--- src/rtl/adder_pkg.sv ---
// Shared definitions for the chunked serial adder: FSM encoding and a
// width helper for the chunk counter.
package adder_pkg;

  typedef enum logic [1:0] {
    IDLE = 2'b00,
    RUN  = 2'b01,
    DONE = 2'b10
  } state_e;

  // Bits needed to hold 0..value-1, never less than one bit so a
  // single-chunk configuration still gets a legal counter.
  function automatic int clog2(input int value);
    int result;
    result = 1;
    while ((1 << result) < value) begin
      result = result + 1;
    end
    return result;
  endfunction

endpackage

--- src/rtl/chunk_add.sv ---
// CHUNK-bit ripple-carry cell shared by every chunk of the serial adder.
// Also exposes the carry into its top bit so the caller can form signed
// overflow on the final chunk.
module chunk_add #(
  parameter int CHUNK = 4
) (
  input  logic [CHUNK-1:0] x,
  input  logic [CHUNK-1:0] y,
  input  logic             ci,
  output logic [CHUNK-1:0] s,
  output logic             co,
  output logic             c_msb_in
);

  logic [CHUNK:0] carry;

  // Ripple the carry through the chunk one bit at a time.
  always_comb begin
    carry    = '0;
    s        = '0;
    carry[0] = ci;
    for (int i = 0; i < CHUNK; i++) begin
      s[i]       = x[i] ^ y[i] ^ carry[i];
      carry[i+1] = (x[i] & y[i]) | (carry[i] & (x[i] ^ y[i]));
    end
    co       = carry[CHUNK];
    c_msb_in = carry[CHUNK-1];
  end

endmodule

--- src/rtl/chunked_serial_adder.sv ---
// Multi-cycle WIDTH-bit adder that pushes CHUNK bits per clock through a
// single shared chunk_add cell. Operands are latched on accept, the sum is
// assembled in a work register and only published once complete, and the
// result is held until the consumer takes it.
module chunked_serial_adder
  import adder_pkg::*;
#(
  parameter int WIDTH = 16,
  parameter int CHUNK = 4
) (
  input  logic             clk,
  input  logic             rst_n,
  input  logic             in_valid,
  output logic             in_ready,
  input  logic [WIDTH-1:0] a,
  input  logic [WIDTH-1:0] b,
  input  logic             cin,
  output logic             out_valid,
  input  logic             out_ready,
  output logic [WIDTH-1:0] sum,
  output logic             cout,
  output logic             ovf
);

  localparam int NCHUNK = WIDTH / CHUNK;
  localparam int CW     = clog2(NCHUNK);
  localparam logic [CW-1:0] LAST = CW'(NCHUNK - 1);

  if (WIDTH < 1 || CHUNK < 1 || CHUNK > WIDTH || (WIDTH % CHUNK) != 0) begin : gBadParams
    $error("chunked_serial_adder: illegal WIDTH/CHUNK combination");
  end

  state_e            state_q, state_d;
  logic [CW-1:0]     cnt_q, cnt_d;
  logic [WIDTH-1:0]  a_q, a_d;
  logic [WIDTH-1:0]  b_q, b_d;
  logic              carry_q, carry_d;
  logic [WIDTH-1:0]  work_q, work_d;
  logic [WIDTH-1:0]  sum_q, sum_d;
  logic              cout_q, cout_d;
  logic              ovf_q, ovf_d;

  logic [CHUNK-1:0]  chunkX, chunkY, chunkS;
  logic              chunkCo, chunkMsbIn;

  // Select the operand chunk addressed by the counter.
  always_comb begin
    chunkX = a_q[cnt_q*CHUNK +: CHUNK];
    chunkY = b_q[cnt_q*CHUNK +: CHUNK];
  end

  chunk_add #(
    .CHUNK (CHUNK)
  ) u_chunk_add (
    .x        (chunkX),
    .y        (chunkY),
    .ci       (carry_q),
    .s        (chunkS),
    .co       (chunkCo),
    .c_msb_in (chunkMsbIn)
  );

  // Next-state, datapath updates and handshake outputs.
  always_comb begin
    state_d   = state_q;
    cnt_d     = cnt_q;
    a_d       = a_q;
    b_d       = b_q;
    carry_d   = carry_q;
    work_d    = work_q;
    sum_d     = sum_q;
    cout_d    = cout_q;
    ovf_d     = ovf_q;
    in_ready  = 1'b0;
    out_valid = 1'b0;

    case (state_q)
      IDLE: begin
        in_ready = 1'b1;
        if (in_valid) begin
          a_d     = a;
          b_d     = b;
          carry_d = cin;
          cnt_d   = '0;
          state_d = RUN;
        end
      end

      RUN: begin
        work_d[cnt_q*CHUNK +: CHUNK] = chunkS;
        carry_d = chunkCo;
        if (cnt_q == LAST) begin
          sum_d   = work_d;
          cout_d  = chunkCo;
          ovf_d   = chunkCo ^ chunkMsbIn;
          cnt_d   = '0;
          state_d = DONE;
        end else begin
          cnt_d = cnt_q + CW'(1);
        end
      end

      DONE: begin
        out_valid = 1'b1;
        if (out_ready) begin
          state_d = IDLE;
        end
      end

      default: begin
        state_d = IDLE;
      end
    endcase
  end

  // State and datapath registers; reset discards any operation in flight.
  always_ff @(posedge clk) begin
    if (!rst_n) begin
      state_q <= IDLE;
      cnt_q   <= '0;
      a_q     <= '0;
      b_q     <= '0;
      carry_q <= 1'b0;
      work_q  <= '0;
      sum_q   <= '0;
      cout_q  <= 1'b0;
      ovf_q   <= 1'b0;
    end else begin
      state_q <= state_d;
      cnt_q   <= cnt_d;
      a_q     <= a_d;
      b_q     <= b_d;
      carry_q <= carry_d;
      work_q  <= work_d;
      sum_q   <= sum_d;
      cout_q  <= cout_d;
      ovf_q   <= ovf_d;
    end
  end

  assign sum  = sum_q;
  assign cout = cout_q;
  assign ovf  = ovf_q;

endmodule

--- config.mk ---
export PLATFORM = ihp-sg13g2
export DESIGN_NAME = chunked_serial_adder
export DESIGN_NICKNAME = d
export VERILOG_FILES = /design/src/rtl/adder_pkg.sv /design/src/rtl/chunk_add.sv /design/src/rtl/chunked_serial_adder.sv
export SDC_FILE = /design/constraint.sdc
export NUM_CORES = 1
export LEC_CHECK = 0
export ABC_AREA = 1
export BUFFER_PORTS_ARGS = -buffer_cell sg13g2_buf_2
export CORE_ASPECT_RATIO = 1.25
export CORE_UTILIZATION = 61
export DETAILED_ROUTE_END_ITERATION = 10
export GPL_TIMING_DRIVEN = 0
export PLACE_DENSITY = 0.87
export SLEW_MARGIN = 40
export SYNTH_ARGS = -nofsm -noshare
export SYNTH_HDL_FRONTEND = slang
export SYNTH_HIERARCHICAL = 1
export SYNTH_SLANG_ARGS = --single-unit
--- constraint.sdc ---
create_clock -name clk -period 2.6 [get_ports clk]
set_input_delay 0.13 -clock clk [delete_from_list [all_inputs] [get_ports clk]]
set_output_delay 0.13 -clock clk [all_outputs]
set_load 0.05 [all_outputs]
Word-level counts from Yosys, hierarchy flattened

Cells that the tools add are included.

Register bits: 71
Latch bits: 0
Memory bits (writable): 0
ROM bits: 0
Logic and storage cells: 60
Memories kept: 0

Add/subtract/negate cells: 2
$mul: 0
Divide/modulo/power cells: 0
Magnitude comparators: 0
Eq/ne operators: 6
Shift operators: 4
Mux-type cells: 12
Bitwise logic cells: 21
Reduce and logical (&&, ||, !) cells: 6

Operators by type and width:

| cell                                                                     | number |
|---|---|
| 4-bit negation with 34-bit output                                        | 1 |
| 4-bit by 34-bit variable shift with 16-bit output (first input constant) | 1 |
| 4-bit by 34-bit indexed part select with 16-bit output                   | 1 |
| 16-bit by 5-bit indexed part select with 4-bit output                    | 2 |
| 16-bit bitwise mux                                                       | 1 |
| 2-bit 2-to-1 mux                                                         | 5 |
| 1-bit bitwise XOR                                                        | 9 |
| 1-bit AND                                                                | 8 |
| 2-bit inequality test (second input constant)                            | 3 |
| 2-bit case mux with 3 select lines                                       | 1 |
| 2-bit AND reduction                                                      | 3 |
| 2-bit == test (second input constant)                                    | 2 |
| 1-bit OR                                                                 | 4 |
| 2-bit case mux with 2 select lines                                       | 1 |
| 1-bit 2-to-1 mux                                                         | 3 |
| 3-bit AND reduction                                                      | 1 |
| 2-bit by 1-bit adder with 2-bit output (second input constant)           | 1 |
| 2-bit by 1-bit == test with 1-bit output (second input constant)         | 1 |
| 2-bit logical NOT                                                        | 1 |
| 1-bit case mux with 2 select lines                                       | 1 |
| 2-bit nonzero test                                                       | 1 |

Depth between registers and ports, before layout

Gate-level depths: netlist of the first run.

Word-level depth: 11
Gate-level depth with buffers: 16
Mapped depth without buffers: 16

By module

Netlist of the first run, hierarchy kept.

Modules (own cells, without submodules):

| module               | times used | cells each | area each (um^2) |
|---|---|---|---|
| chunked_serial_adder | 1          | 403        | 6012.5 |
| chunk_add            | 1          | 24         | 235.9 |

Worst setup path after synthesis of the first run

OpenSTA, ideal clock, no wires.

Path type: register -> register
Start: register cnt_q[1]
End: register sum_q[11] (netlist: sum[11])
Library setup time: 0.121 ns
Arrival: 1.381 ns
Required time: 2.479 ns
Setup slack: 1.099 ns
Cell stages (with the launch flop): 17
Path buffers: 1
Clock period less this slack: 1.501 ns
Cells stage by stage: dfrbpq_1 > buf_2 > nor2_1 > a22oi_1 > nand2_1 > nor2_2 > o21ai_1 > nand2_1 > nand2_2 > nand2_2 > nand2_2 > nand2_1 > nand2_1 > nand3_1 > nand2_1 > nor2_1 > nor2_1

Cells in the longest elaborated chain, start to end: 11
Elaborated cells between the ends (all ways): 25
Those cells by class: add/sub (1); eq/ne (1); shift (4); mux (1); bitwise (17); reduce/logical (1)

RTL lines:

| item                                                     | RTL line                    | RTL |
|---|---|---|
| start: declaration                                       | chunked_serial_adder.sv:34  | `logic [CW-1:0] cnt_q, cnt_d;` |
| start signal: assignment                                 | chunked_serial_adder.sv:130 | `cnt_q <= cnt_d;` |
| 16-bit by 5-bit indexed part select with 4-bit output *  | chunked_serial_adder.sv:49  | `chunkY = b_q[cnt_q*CHUNK +: CHUNK];` |
| named net chunkY[0]                                      | chunked_serial_adder.sv:43  | `logic [CHUNK-1:0] chunkX, chunkY, chunkS;` |
| 1-bit bitwise XOR                                        | chunk_add.sv:24             | `carry[i+1] = (x[i] & y[i]) \| (carry[i] & (x[i] ^ y[i]));` |
| 1-bit AND                                                | chunk_add.sv:24             |  |
| 1-bit OR *                                               | chunk_add.sv:24             |  |
| 1-bit AND *                                              | chunk_add.sv:24             |  |
| 1-bit OR *                                               | chunk_add.sv:24             |  |
| 1-bit AND *                                              | chunk_add.sv:24             |  |
| 1-bit OR *                                               | chunk_add.sv:24             |  |
| named net chunkMsbIn                                     | chunked_serial_adder.sv:44  | `logic chunkCo, chunkMsbIn;` |
| 1-bit bitwise XOR *                                      | chunk_add.sv:23             | `s[i] = x[i] ^ y[i] ^ carry[i];` |
| named net chunkS[3]                                      | chunked_serial_adder.sv:43  |  |
| 4-bit by 34-bit indexed part select with 16-bit output * | chunked_serial_adder.sv:90  | `work_d[cnt_q*CHUNK +: CHUNK] = chunkS;` |
| 16-bit bitwise mux *                                     | chunked_serial_adder.sv:90  |  |
| end signal: assignment                                   | chunked_serial_adder.sv:135 | `sum_q <= sum_d;` |
| end: declaration                                         | chunked_serial_adder.sv:39  | `logic [WIDTH-1:0] sum_q, sum_d;` |

The timed path passes the listed nets; every way through them passes the cells marked *.
A chain may end at the register's enable or synchronous reset.

Final worst setup path of the first run

Start: register cnt_q[0]
End: register sum_q[6] (netlist: sum[6])

Elaborated cells between the ends (all ways): 25
Those cells by class: add/sub (1); eq/ne (1); shift (4); mux (1); bitwise (17); reduce/logical (1)

RTL lines:

| item                                                     | RTL line                   | RTL |
|---|---|---|
| 16-bit by 5-bit indexed part select with 4-bit output *  | chunked_serial_adder.sv:48 | `chunkX = a_q[cnt_q*CHUNK +: CHUNK];` |
| named net chunkX[1]                                      | chunked_serial_adder.sv:43 |  |
| 1-bit bitwise XOR                                        | chunk_add.sv:24            |  |
| 1-bit AND                                                | chunk_add.sv:24            |  |
| 1-bit OR *                                               | chunk_add.sv:24            |  |
| 1-bit bitwise XOR *                                      | chunk_add.sv:23            |  |
| named net chunkS[2]                                      | chunked_serial_adder.sv:43 |  |
| 4-bit by 34-bit indexed part select with 16-bit output * | chunked_serial_adder.sv:90 |  |
| 16-bit bitwise mux *                                     | chunked_serial_adder.sv:90 |  |

Marked as above.

==> metrics.md, run 1 <==
| Metric | Value |
|---|---|
| Die X | 126 um |
| Hold Vio Cnt, Final | 0 |
| Post-synthesis compound-gate area fraction | 4.49% |
| Non-Filler Instances | 634 |
| Seq/Total Area, Yosys | 52.5% |
| Share of layout cells above drive strength 1 | 16.6% |
| Layout area overhead | 34.5% |
| Cell variety after synth | 22 |
| Cells after synthesis | 427 |
| Largest family of logic cells by synthesized area | simple AND/OR/NAND/NOR gates |
| Post-DP Area | 7390 um2 |
| Clock Latency Late Sink | 0.34 ns |
| Rel. slew slack | 84.1% |
| Net Sw Frac | 19.7% |
| DP HPWL | 9280 um |
| Status | complete, but fails checks |
| XOR/XNOR Fraction of Synth Area | 1.63% |
| Fin util | 85.0% |
| Worst reg-to-reg path cell count | 13 |
| CP endpoint | sum[6]$_SDFFE_PN0P_ |
| CTS root buf | buf_4 |
| Worst Path Arrival | 2.34 ns |
| RSZ-0062 raised after global routing | no |
| Vias in the first global route | 3446 |
| Max stage delay on crit path | 0.35 ns |
| Die ar. | 18600 um2 |
| Max cap viols | 0 |
| Fmax | 0.470 GHz |
| WHS | 0.0885 ns |
| Simple-gate share of the synthesized area | 37.0% |
| Clock slew at the register clock pins of the worst setup and hold paths | 0.03 ns |
| Pint | 2.07 mW |
| Via density | 5.65 |
| Final Power | 2.58 mW |
| Starting density of the core | 63.2% |
| Mapped Area | 6250 um2 |
| DR WL/cell | 23.4 um |
| LEAKAGE | 159 nW |
| Failing checks | max-fanout violations |
| Final Critical Period | 2.13 ns |
| Post-route ant nets | 0 |
| Seq cells post-synth | 67 |
| Clock Power Share | 30.4% |
| N_taps | 0 |
| Syn avg cell area | 14.6 um2 |
| Power per cell area | 307 nW/um2 |
| Max-fanout violation count | 1 |
| Largest net degree at the start of global routing | 17 |
| Setup bufs post-CTS | 0 |
| Core box area | 9890 um2 |
| Worst VDD drop | 0.00327 V |
| Logic pwr share | 11.7% |
| Slew Limit Fails | 0 |
| TritonCTS buffer count | 17 |
| Hold WC Path Type | input pin to register |
| Row Count | 29 |
| Crit-path slowest cell | nor2_1 |
| Reg2reg start | cnt_q[0]$_SDFFE_PN0P_ |
| Die span in y | 148 um |
| CP endpoint kind | register |
| RR Endpoint | sum[6]$_SDFFE_PN0P_ |
| Detailed-route wire length | 14800 um |
| DRC viols | 0 |
| Slew @ Worst Pin | 0.399 ns |
| Commonest cells after routing, fill and taps aside | nor2_1, nand2_1, dfrbpq_1, tiehi, buf_2 |
| WP data required | 2.81 ns |
| TNS Setup | 0 ns |
| Initial antenna violation count | 0 |
| Reg power frac | 57.9% |
| Final Cell Area | 8400 um2 |
| First-pass GRT wire length | 23200 um |
| CP cell instances | buf_2 > buf_1 > nor2_1 > a22oi_1 > nand2_1 > xor2_1 > nand2_1 > nand2_2 > xor2_1 > nand3_1 > nand2_1 > nor2_1 > nor2_1 |
| Max Fanout on Critical Path | 8 |
| Port buffer count | 55 |
| GRT overflow | 0 |
| Final setup viols | 0 |
| Vias | 3583 |
| Hold-critical path depth | 5 |
| Commonest non-fill, non-tap cell in the layout | nor2_1 |
| Tcrit/Tclk final | 81.8% |
| Crit path from | cnt_q[0]$_SDFFE_PN0P_ |
| Mux contribution to synthesized area | 0% |
| N_diodes | 0 |
| Dpl cells | 570 |
| TritonRoute pass-1 iters | 4 |
| Post-cts repair resize count | 0 |
| Layout Skew | 0.00843 ns |
| DRT iter0 DRCs | 330 |
| Worst slack, placed | 0.550 ns |
| Nets | 660 |
| GPL Wtd Cong | 0.486 |
| Synth Warn # | 4 |
| Worst-case clock buffer depth | 2 |
| Crit Path Category | register to register |
| CTS H-tree lvls | 4 |
| CP Launch Type | register |
| R2R setup slack | 0.47 ns |
| Overall routing resource usage | 11.6% |
| CTS tree | done |
| Net Sw Power | 0.510 mW |
| Clock sink total | 67 |
| Ports | 57 |
| Final worst setup slack | 0.474 ns |
## cells in the mapped netlist
library cell | n | area, um2
a21oi_1 | 4 | 36.3
a22oi_1 | 10 | 108
buf_1 | 11 | 79.8
buf_2 | 9 | 81.6
buf_4 | 1 | 14.5
dfrbpq_1 | 67 | 3280
inv_1 | 11 | 59.9
inv_2 | 4 | 29.0
nand2_1 | 71 | 515
nand2_2 | 7 | 76.2
nand2b_1 | 10 | 90.7
nand2b_2 | 8 | 116
nand3_1 | 10 | 90.7
nand4_1 | 3 | 32.7
nor2_1 | 128 | 929
nor2_2 | 4 | 43.5
nor2b_1 | 10 | 90.7
nor3_1 | 36 | 327
o21ai_1 | 15 | 136
tiehi | 1 | 7.26
xnor2_1 | 2 | 29.0
xor2_1 | 5 | 72.6
## worst max-delay path: cells and delay by family (launching register included)
kind / cells / cell delay (ns)
buffers and inverters: 2 / 0.25
XOR/XNOR: 2 / 0.39
flip-flops: 1 / 0.22
AND/OR/NAND/NOR: 8 / 0.95
AO/OA/AOI/OAI: 1 / 0.19
## cell type report
class	count	area, um2
inverters	15	88.9
repair buffers	111	1210
clock buffers	17	392
tie cells	67	486
plain buffers	21	176
clock inverters	13	70.8
multi-input cells	323	2690
fillers	355	1490
flip-flops and latches	67	3280
## cells by family after synthesis
family                    after synthesis
and+or+nand+nor                       287
xor gates and xnor gates                7
other                                   1
DFF                                    67
AOI/OAI and AO/OA                      29
buffers and inverters                  36
## metal layers
layer	vias up	routed length, um	global-route usage, %
Metal1	1757	-	-
Metal2	1612	8230	34.0
Metal3	212	5000	13.3
Metal4	2	1590	2.00
Metal5	-	4	0
## power by group through the flow
stage	registers (mW)	clock network, mW	logic (mW)
3_3_place_gp	1.50	0	0.235
2_1_floorplan	1.50	0	0.176
4_1_cts	1.49	0.783	0.282
6_report	1.50	0.785	0.302
5_1_grt	1.50	0.842	0.333
3_5_place_dp	1.51	0	0.251
## registers in the layout, indices dropped and copies added, names as in the netlist
name and flops:
a_q 16, b_q 16, sum 16, work_q 12, cnt_q 2, state_q 2
carry_q 1, cout 1, ovf 1
## how the worst min path moves through the flow
stage                            from              endpoint  slack (ns)
detailed placement  cout$_SDFFE_PN0P_     cout$_SDFFE_PN0P_        0.30
finish                            cin  carry_q$_SDFFE_PN0P_        0.09
global route                      cin  carry_q$_SDFFE_PN0P_        0.06
global placement    cout$_SDFFE_PN0P_     cout$_SDFFE_PN0P_        0.29
floorplan                        a[0]   a_q[0]$_SDFFE_PN0P_        0.25
CTS                              b[8]   b_q[8]$_SDFFE_PN0P_        0.03
## what timing repair did
action                     in CTS  in global routing
hold endpoints to repair       33                  1
hold buffers                   33                  1
setup endpoints to repair       0                  0
Note: power is estimated with default switching activity, not from simulation.
==> run 2: changes to the inputs <==
Settings changed: CORE_UTILIZATION 61 to 51, PLACE_DENSITY 0.87 to 0.78.
Clock period 2.6 ns to 1.7 ns, I/O delays scaled along.
==> run 2 against run 1 <==
The flow finishes with violations (max-fanout violations, negative setup slack). Hold slack got worse by 0.051 ns. Clock power rose by 52%. Non-clock buffer count rose by 28. Design area increased by 5.6%. Final cell count increased by 4.4%. Register-to-register slack got worse by 0.48 ns. Via count fell by 2.8%. Wire length is 8.1% lower. Global-route usage down 2.6 points. Clock skew shrank 0.0045 ns. Critical endpoint is now sum[14]$_SDFFE_PN0P_.
==> metrics.md, run 2 (synthesis gave the netlist of run 1 again) <==
| Metric | Value |
|---|---|
| TritonCTS buffer count | 17 |
| Max Fanout on Critical Path | 8 |
| Status | complete, but fails checks |
| Layout Skew | 0.00393 ns |
| N_taps | 0 |
| Max-fanout violation count | 1 |
| DP HPWL | 9590 um |
| Overall routing resource usage | 8.98% |
| Net Sw Frac | 19.6% |
| RSZ-0062 raised after global routing | yes |
| Worst reg-to-reg path cell count | 17 |
| Final Critical Period | 1.71 ns |
| Post-route ant nets | 0 |
| LEAKAGE | 259 nW |
| RR Endpoint | sum[14]$_SDFFE_PN0P_ |
| Rel. slew slack | 90.2% |
| Largest net degree at the start of global routing | 17 |
| TNS Setup | -0.0131 ns |
| Fmax | 0.585 GHz |
| Filler Cell Count | 511 |
| CP endpoint kind | register |
| Clock slew at the register clock pins of the worst setup and hold paths | 0.03 ns |
| N_diodes | 0 |
| Tcrit/Tclk final | 100% |
| Core box area | 11900 um2 |
| Die ar. | 21300 um2 |
| Net Sw Power | 0.789 mW |
| WHS | 0.0373 ns |
| R2R setup slack | -0.008 ns |
| Crit Path Category | register to register |
| DRC viols | 0 |
| TritonRoute pass-1 iters | 4 |
| Hold-critical path depth | 5 |
| Reg2reg start | cnt_q[0]$_SDFFE_PN0P_ |
| WP data required | 1.92 ns |
| CP Launch Type | register |
| Clock Power Share | 29.7% |
| First-pass GRT wire length | 21400 um |
| Via density | 5.26 |
| Ports | 57 |
| Hold Path End | carry_q$_SDFFE_PN0P_ |
| Share of layout cells above drive strength 1 | 20.8% |
| Commonest non-fill, non-tap cell in the layout | nor2_1 |
| Port buffer count | 55 |
| Vias | 3481 |
| Power per cell area | 452 nW/um2 |
| Worst Path Arrival | 1.92 ns |
| Final setup viols | 3 |
| Row Count | 32 |
| Reg power frac | 56.9% |
| CTS H-tree lvls | 4 |
| Slew Limit Fails | 0 |
| GRT busiest layer | Metal2 |
| GPL Wtd Cong | 0.495 |
| Hold Vio Cnt, Final | 0 |
| Clock sink total | 67 |
| DRT iter0 DRCs | 225 |
| Final worst setup slack | -0.00820 ns |
| Slew @ Worst Pin | 0.246 ns |
| Origin of the worst min-delay path | cin |
| CTS tree | done |
| Failing checks | max-fanout violations, negative setup slack |
| Commonest cells after routing, fill and taps aside | nor2_1, tiehi, buf_2 |
| Die span in y | 159 um |
| Initial antenna violation count | 0 |
| Starting density of the core | 52.5% |
| DR WL/cell | 20.6 um |
| Detailed-route wire length | 13600 um |
| Worst-case clock buffer depth | 2 |
| Worst slack, placed | -0.379 ns |
| Metal2 Resource Use GR | 25.0% |
| Clock Latency Late Sink | 0.34 ns |
| CTS root buf | buf_4 |
| Metal3 Resource Use GR | 11.7% |
| Die X | 134 um |
| GRT overflow | 0 |
| Max cap viols | 0 |
| Layout area overhead | 42.0% |
| Metal4 track demand over resource | 0.663% |
| Hold WC Path Type | input pin to register |
| Nets | 688 |
| Worst VDD drop | 0.00470 V |
| Vias in the first global route | 3398 |
| Logic pwr share | 13.3% |
| Pint | 3.23 mW |
run 2: worst max-delay path by stage:
stage,from,end,slack [ns],cells past startpoint
final,cnt_q[0]$_SDFFE_PN0P_,sum[14]$_SDFFE_PN0P_,-0.008,17
after global routing,cnt_q[0]$_SDFFE_PN0P_,work_q[6]$_SDFFE_PN0P_,-0.13,16
after CTS,cnt_q[0]$_SDFFE_PN0P_,work_q[6]$_SDFFE_PN0P_,0.004,17
after detailed placement,cnt_q[0]$_SDFFE_PN0P_,work_q[6]$_SDFFE_PN0P_,-0.38,14
after global placement,cnt_q[0]$_SDFFE_PN0P_,sum[6]$_SDFFE_PN0P_,-0.19,13
after floorplan,cnt_q[1]$_SDFFE_PN0P_,sum[11]$_SDFFE_PN0P_,0.20,16
run 2: layout make-up:
cell class              count  area, um2  share of cell area (%)
plain buffers              20        196                    2.21
clock buffers              17        392                    4.42
repair buffers            140       1570                    17.7
clock inverters            13       70.8                   0.797
inverters                  15       94.3                    1.06
multi-input cells         323       2770                    31.3
tie cells                  67        486                    5.48
flip-flops and latches     67       3290                    37.0
run 2: what timing repair did:
item | 4_1_cts | 5_1_grt
hold buffers | 35 | 0
resized for setup | 18 | 24
hold endpoints to repair | 34 | 0
pin swaps | 11 | 26
setup buffers | 13 | 16
endpoints found under the setup margin | 31 | 24
run 2: metal layers:
metal,vias up,wire [um]
Metal1,1814,-
Metal2,1531,7850
Metal3,136,4880
Metal4,0,891
Metal5,-,0
run 2: stage by stage:
| step | area (um2) | total power, mW | utilization, % | cells |
|---|---|---|---|---|
| floorplan | 6730 | 2.56 | - | 493 |
| global placement | 7230 | 2.66 | 60.7 | 548 |
| detailed placement | 7390 | 2.69 | 62.1 | 570 |
| CTS | 8600 | 3.96 | 72.3 | 647 |
| global route | 8870 | 4.17 | 74.6 | 662 |
| finish | 8870 | 4.02 | 74.6 | 662 |
run 2: power by group through the flow:
stage	Sequential (mW)	Combinational, mW	Clock, mW
after global routing	2.29	0.586	1.30
after global placement	2.30	0.362	0
after detailed placement	2.30	0.386	0
after CTS	2.28	0.468	1.21
final	2.29	0.535	1.19
after floorplan	2.29	0.269	0
run 2: critical path, cell delays in order, from the launching register on:
cell and delay (ns):
dfrbpq_2 0.21, buf_8 0.09, buf_16 0.07, nor2_2 0.07
buf_8 0.10, buf_1 0.07, a22oi_1 0.08, nand2_2 0.06
xor2_1 0.15, nand2_1 0.09, nand2_2 0.05, xor2_1 0.10
buf_2 0.11, buf_1 0.08, buf_1 0.06, nand2b_1 0.08
nand2_2 0.05, nor2_2 0.05
==> run 3: changes to the inputs <==
Settings changed: SYNTH_HIERARCHICAL 1 to not set.
==> run 3 against run 2 <==
The flow finishes with violations (max-fanout violations). Register-to-register slack improved by 0.06 ns. Wire length shrank 0.93%. Area after synthesis decreased by 4.1%. Design area is 5.2% lower. Hold slack better by 0.017 ns. Non-clock buffer count fell by 9. First-iteration DRC count is 44% higher. Setup slack better by 0.058 ns. Synthesized cell count decreased by 11%. Final cell count fell by 8.6%. Critical path type unchanged. Largest cell class unchanged. Largest power group unchanged.
==> metrics.md, run 3 <==
| Metric | Value |
|---|---|
| RR Endpoint | work_q[11]$_SDFFE_PN0P_ |
| Largest net degree at the start of global routing | 17 |
| Hold Vio Cnt, Final | 0 |
| Syn avg cell area | 15.7 um2 |
| LEAKAGE | 246 nW |
| Most instantiated library cell after synthesis | a21oi_1 |
| CTS H-tree lvls | 4 |
| N_taps | 0 |
| Top cell type's share of synthesized area | 54.8% |
| Non-Filler Instances | 605 |
| R2R setup slack | 0.05 ns |
| Origin of the worst min-delay path | cin |
| Layout Skew | 0.00448 ns |
| Final Power | 3.98 mW |
| Post-DP Area | 7130 um2 |
| Mapped Area | 5990 um2 |
| Vias | 3292 |
| Port buffer count | 55 |
| Slew @ Worst Pin | 0.301 ns |
| Final Critical Period | 1.65 ns |
| Max cap viols | 0 |
| Synth Warn # | 1 |
| Commonest cells in the synthesized netlist | a21oi_1, dfrbpq_1, o21ai_1, inv_1, nand2_1 |
| Largest area contributor in the netlist | dfrbpq_1 |
| DRC viols | 0 |
| Filler Cell Count | 487 |
| Max Fanout on Critical Path | 8 |
| CTS tree | done |
| DR WL/cell | 22.3 um |
| Worst Path Arrival | 1.85 ns |
| TNS Setup | 0 ns |
| Max-fanout violation count | 1 |
| Starting density of the core | 53.0% |
| WHS | 0.0542 ns |
| Vias in the first global route | 3168 |
| CP cell instances | buf_16 > inv_8 > nor2_2 > buf_2 > buf_8 > buf_16 > nand2_1 > o21ai_1 > a221oi_1 > nand2b_1 > nand2_2 > inv_2 > nand3_1 > nand3_1 > nand2_2 > a21oi_2 |
| Overall routing resource usage | 9.21% |
| Max stage delay on crit path | 0.21 ns |
| Failing checks | max-fanout violations |
| First-pass GRT wire length | 20600 um |
| Crit path from | cnt_q[0]$_SDFFE_PN0P_ |
| CTS root buf | buf_4 |
| GRT overflow | 0 |
| Clock sink total | 67 |
| CP Launch Type | register |
| Hold Path End | carry_q$_SDFFE_PN0P_ |
| Commonest cells after routing, fill and taps aside | a21oi_1, tiehi, dfrbpq_1 |
| Reg2reg start | cnt_q[0]$_SDFFE_PN0P_ |
| Power per cell area | 474 nW/um2 |
| Post-route ant nets | 0 |
| Die ar. | 20600 um2 |
| N_diodes | 0 |
| Seq cells post-synth | 67 |
| TritonRoute pass-1 iters | 4 |
| Row Count | 31 |
| Layout area overhead | 40.3% |
| RSZ-0062 raised after global routing | yes |
| Crit-path slowest cell | dfrbpq_2 |
| Fmax | 0.606 GHz |
| Clock slew at the register clock pins of the worst setup and hold paths | 0.03 ns |
| Top cell family by delay on the critical path | simple AND/OR/NAND/NOR gates |
| Fin util | 74.4% |
| Crit Path Category | register to register |
| Final setup viols | 0 |
| Die X | 132 um |
| Seq/Total Area, Yosys | 54.8% |
| Worst slack, placed | -0.316 ns |
| Status | complete, but fails checks |
| Tcrit/Tclk final | 97.1% |
| Area contributors post-synth | dfrbpq_1, a21oi_1, o21ai_1, inv_1, nand2_1 |
| Cell variety after synth | 24 |
| Worst-case clock buffer depth | 2 |
| Worst VDD drop | 0.00583 V |
| TritonCTS buffer count | 17 |
| Nets | 631 |
| Buf/Inv on CP | 6 |
| Clock Latency Late Sink | 0.33 ns |
| Hold-critical path depth | 4 |
| Ys flop type | dfrbpq_1 |
| Core box area | 11300 um2 |
| Slew Limit Fails | 0 |
| Initial antenna violation count | 0 |
| Worst reg-to-reg path cell count | 16 |
| Die span in y | 156 um |
| Ports | 57 |
| Rel. slew slack | 88.0% |
| Hold WC Path Type | input pin to register |
| Dpl cells | 525 |
| CP endpoint kind | register |
| Final Cell Area | 8410 um2 |
| GPL Wtd Cong | 0.506 |
| WP data required | 1.90 ns |
| Via density | 5.44 |
| Final worst setup slack | 0.0500 ns |
| Detailed-route wire length | 13500 um |
| DRT iter0 DRCs | 325 |
| Share of layout cells above drive strength 1 | 19.0% |
| DP HPWL | 9740 um |
| Cells after synthesis | 382 |
[run 3: cell types whose count changed after synthesis, sizes merged, moves of 3 or more]
cell / delta
nand3: +6
nand4: -3
nand2b: -11
nor2: -117
nor3: -36
nand2: -43
a21oi: +74
o21ai: +50
buf: +3
inv: +36
a22oi: -6
[run 3: cell type report]
class / instances / area [um2] / share of cell area [%]
tie: 67 / 486 / 5.78
clock buffer: 17 / 392 / 4.66
buffer: 23 / 218 / 2.59
clock inverter: 13 / 70.8 / 0.841
inverter: 51 / 296 / 3.52
timing repair buffer: 128 / 1430 / 17.0
sequential: 67 / 3280 / 39.0
multi-input combinational: 239 / 2240 / 26.6
[run 3: timing repair]
| item | CTS | global route |
|---|---|---|
| setup endpoints to repair | 21 | 24 |
| resized for setup | 7 | 26 |
| hold buffers | 33 | 0 |
| setup buffers | 8 | 10 |
| pin swaps | 7 | 13 |
| hold endpoints to repair | 33 | 0 |
[run 3: tightest hold or removal path: cells and delay by family]
| family | cells | cell delay, ns |
|---|---|---|
| compound gates | 2 | 0.13 |
| buf+inv | 1 | 0.06 |
| simple gates | 1 | 0.07 |
[run 3: how the worst max path moves through the flow]
| stage | endpoint | cells after the start |
|---|---|---|
| 2_1_floorplan | sum[7]$_SDFFE_PN0P_ | 13 |
| 3_3_place_gp | work_q[10]$_SDFFE_PN0P_ | 11 |
| 3_5_place_dp | work_q[11]$_SDFFE_PN0P_ | 16 |
| 4_1_cts | work_q[7]$_SDFFE_PN0P_ | 16 |
| 5_1_grt | work_q[11]$_SDFFE_PN0P_ | 14 |
| 6_report | work_q[11]$_SDFFE_PN0P_ | 16 |
[run 3: per-layer routing]
| metal | up-vias | routed length, um | global-route usage (%) |
|---|---|---|---|
| Metal4 | 4 | 979 | 0.325 |
| Metal2 | 1469 | 7390 | 26.2 |
| Metal1 | 1692 | - | - |
| Metal3 | 127 | 5080 | 12.3 |
| Metal5 | - | 48 | 0 |
[run 3: cell families after synthesis]
group / count (synthesis) / synth area share, %
XOR/XNOR: 5 / 1.21
buffers and inverters: 75 / 9.17
AO/OA/AOI/OAI: 148 / 22.7
other: 1 / 0.121
flip-flops: 67 / 54.8
AND/OR/NAND/NOR: 86 / 12.0
[run 3: power by group]
group | switching [mW] | internal [mW] | total (mW)
sequential | 0.0334 | 2.25 | 2.28
clock | 0.452 | 0.731 | 1.18
combinational | 0.293 | 0.225 | 0.518
total | 0.779 | 3.21 | 3.98
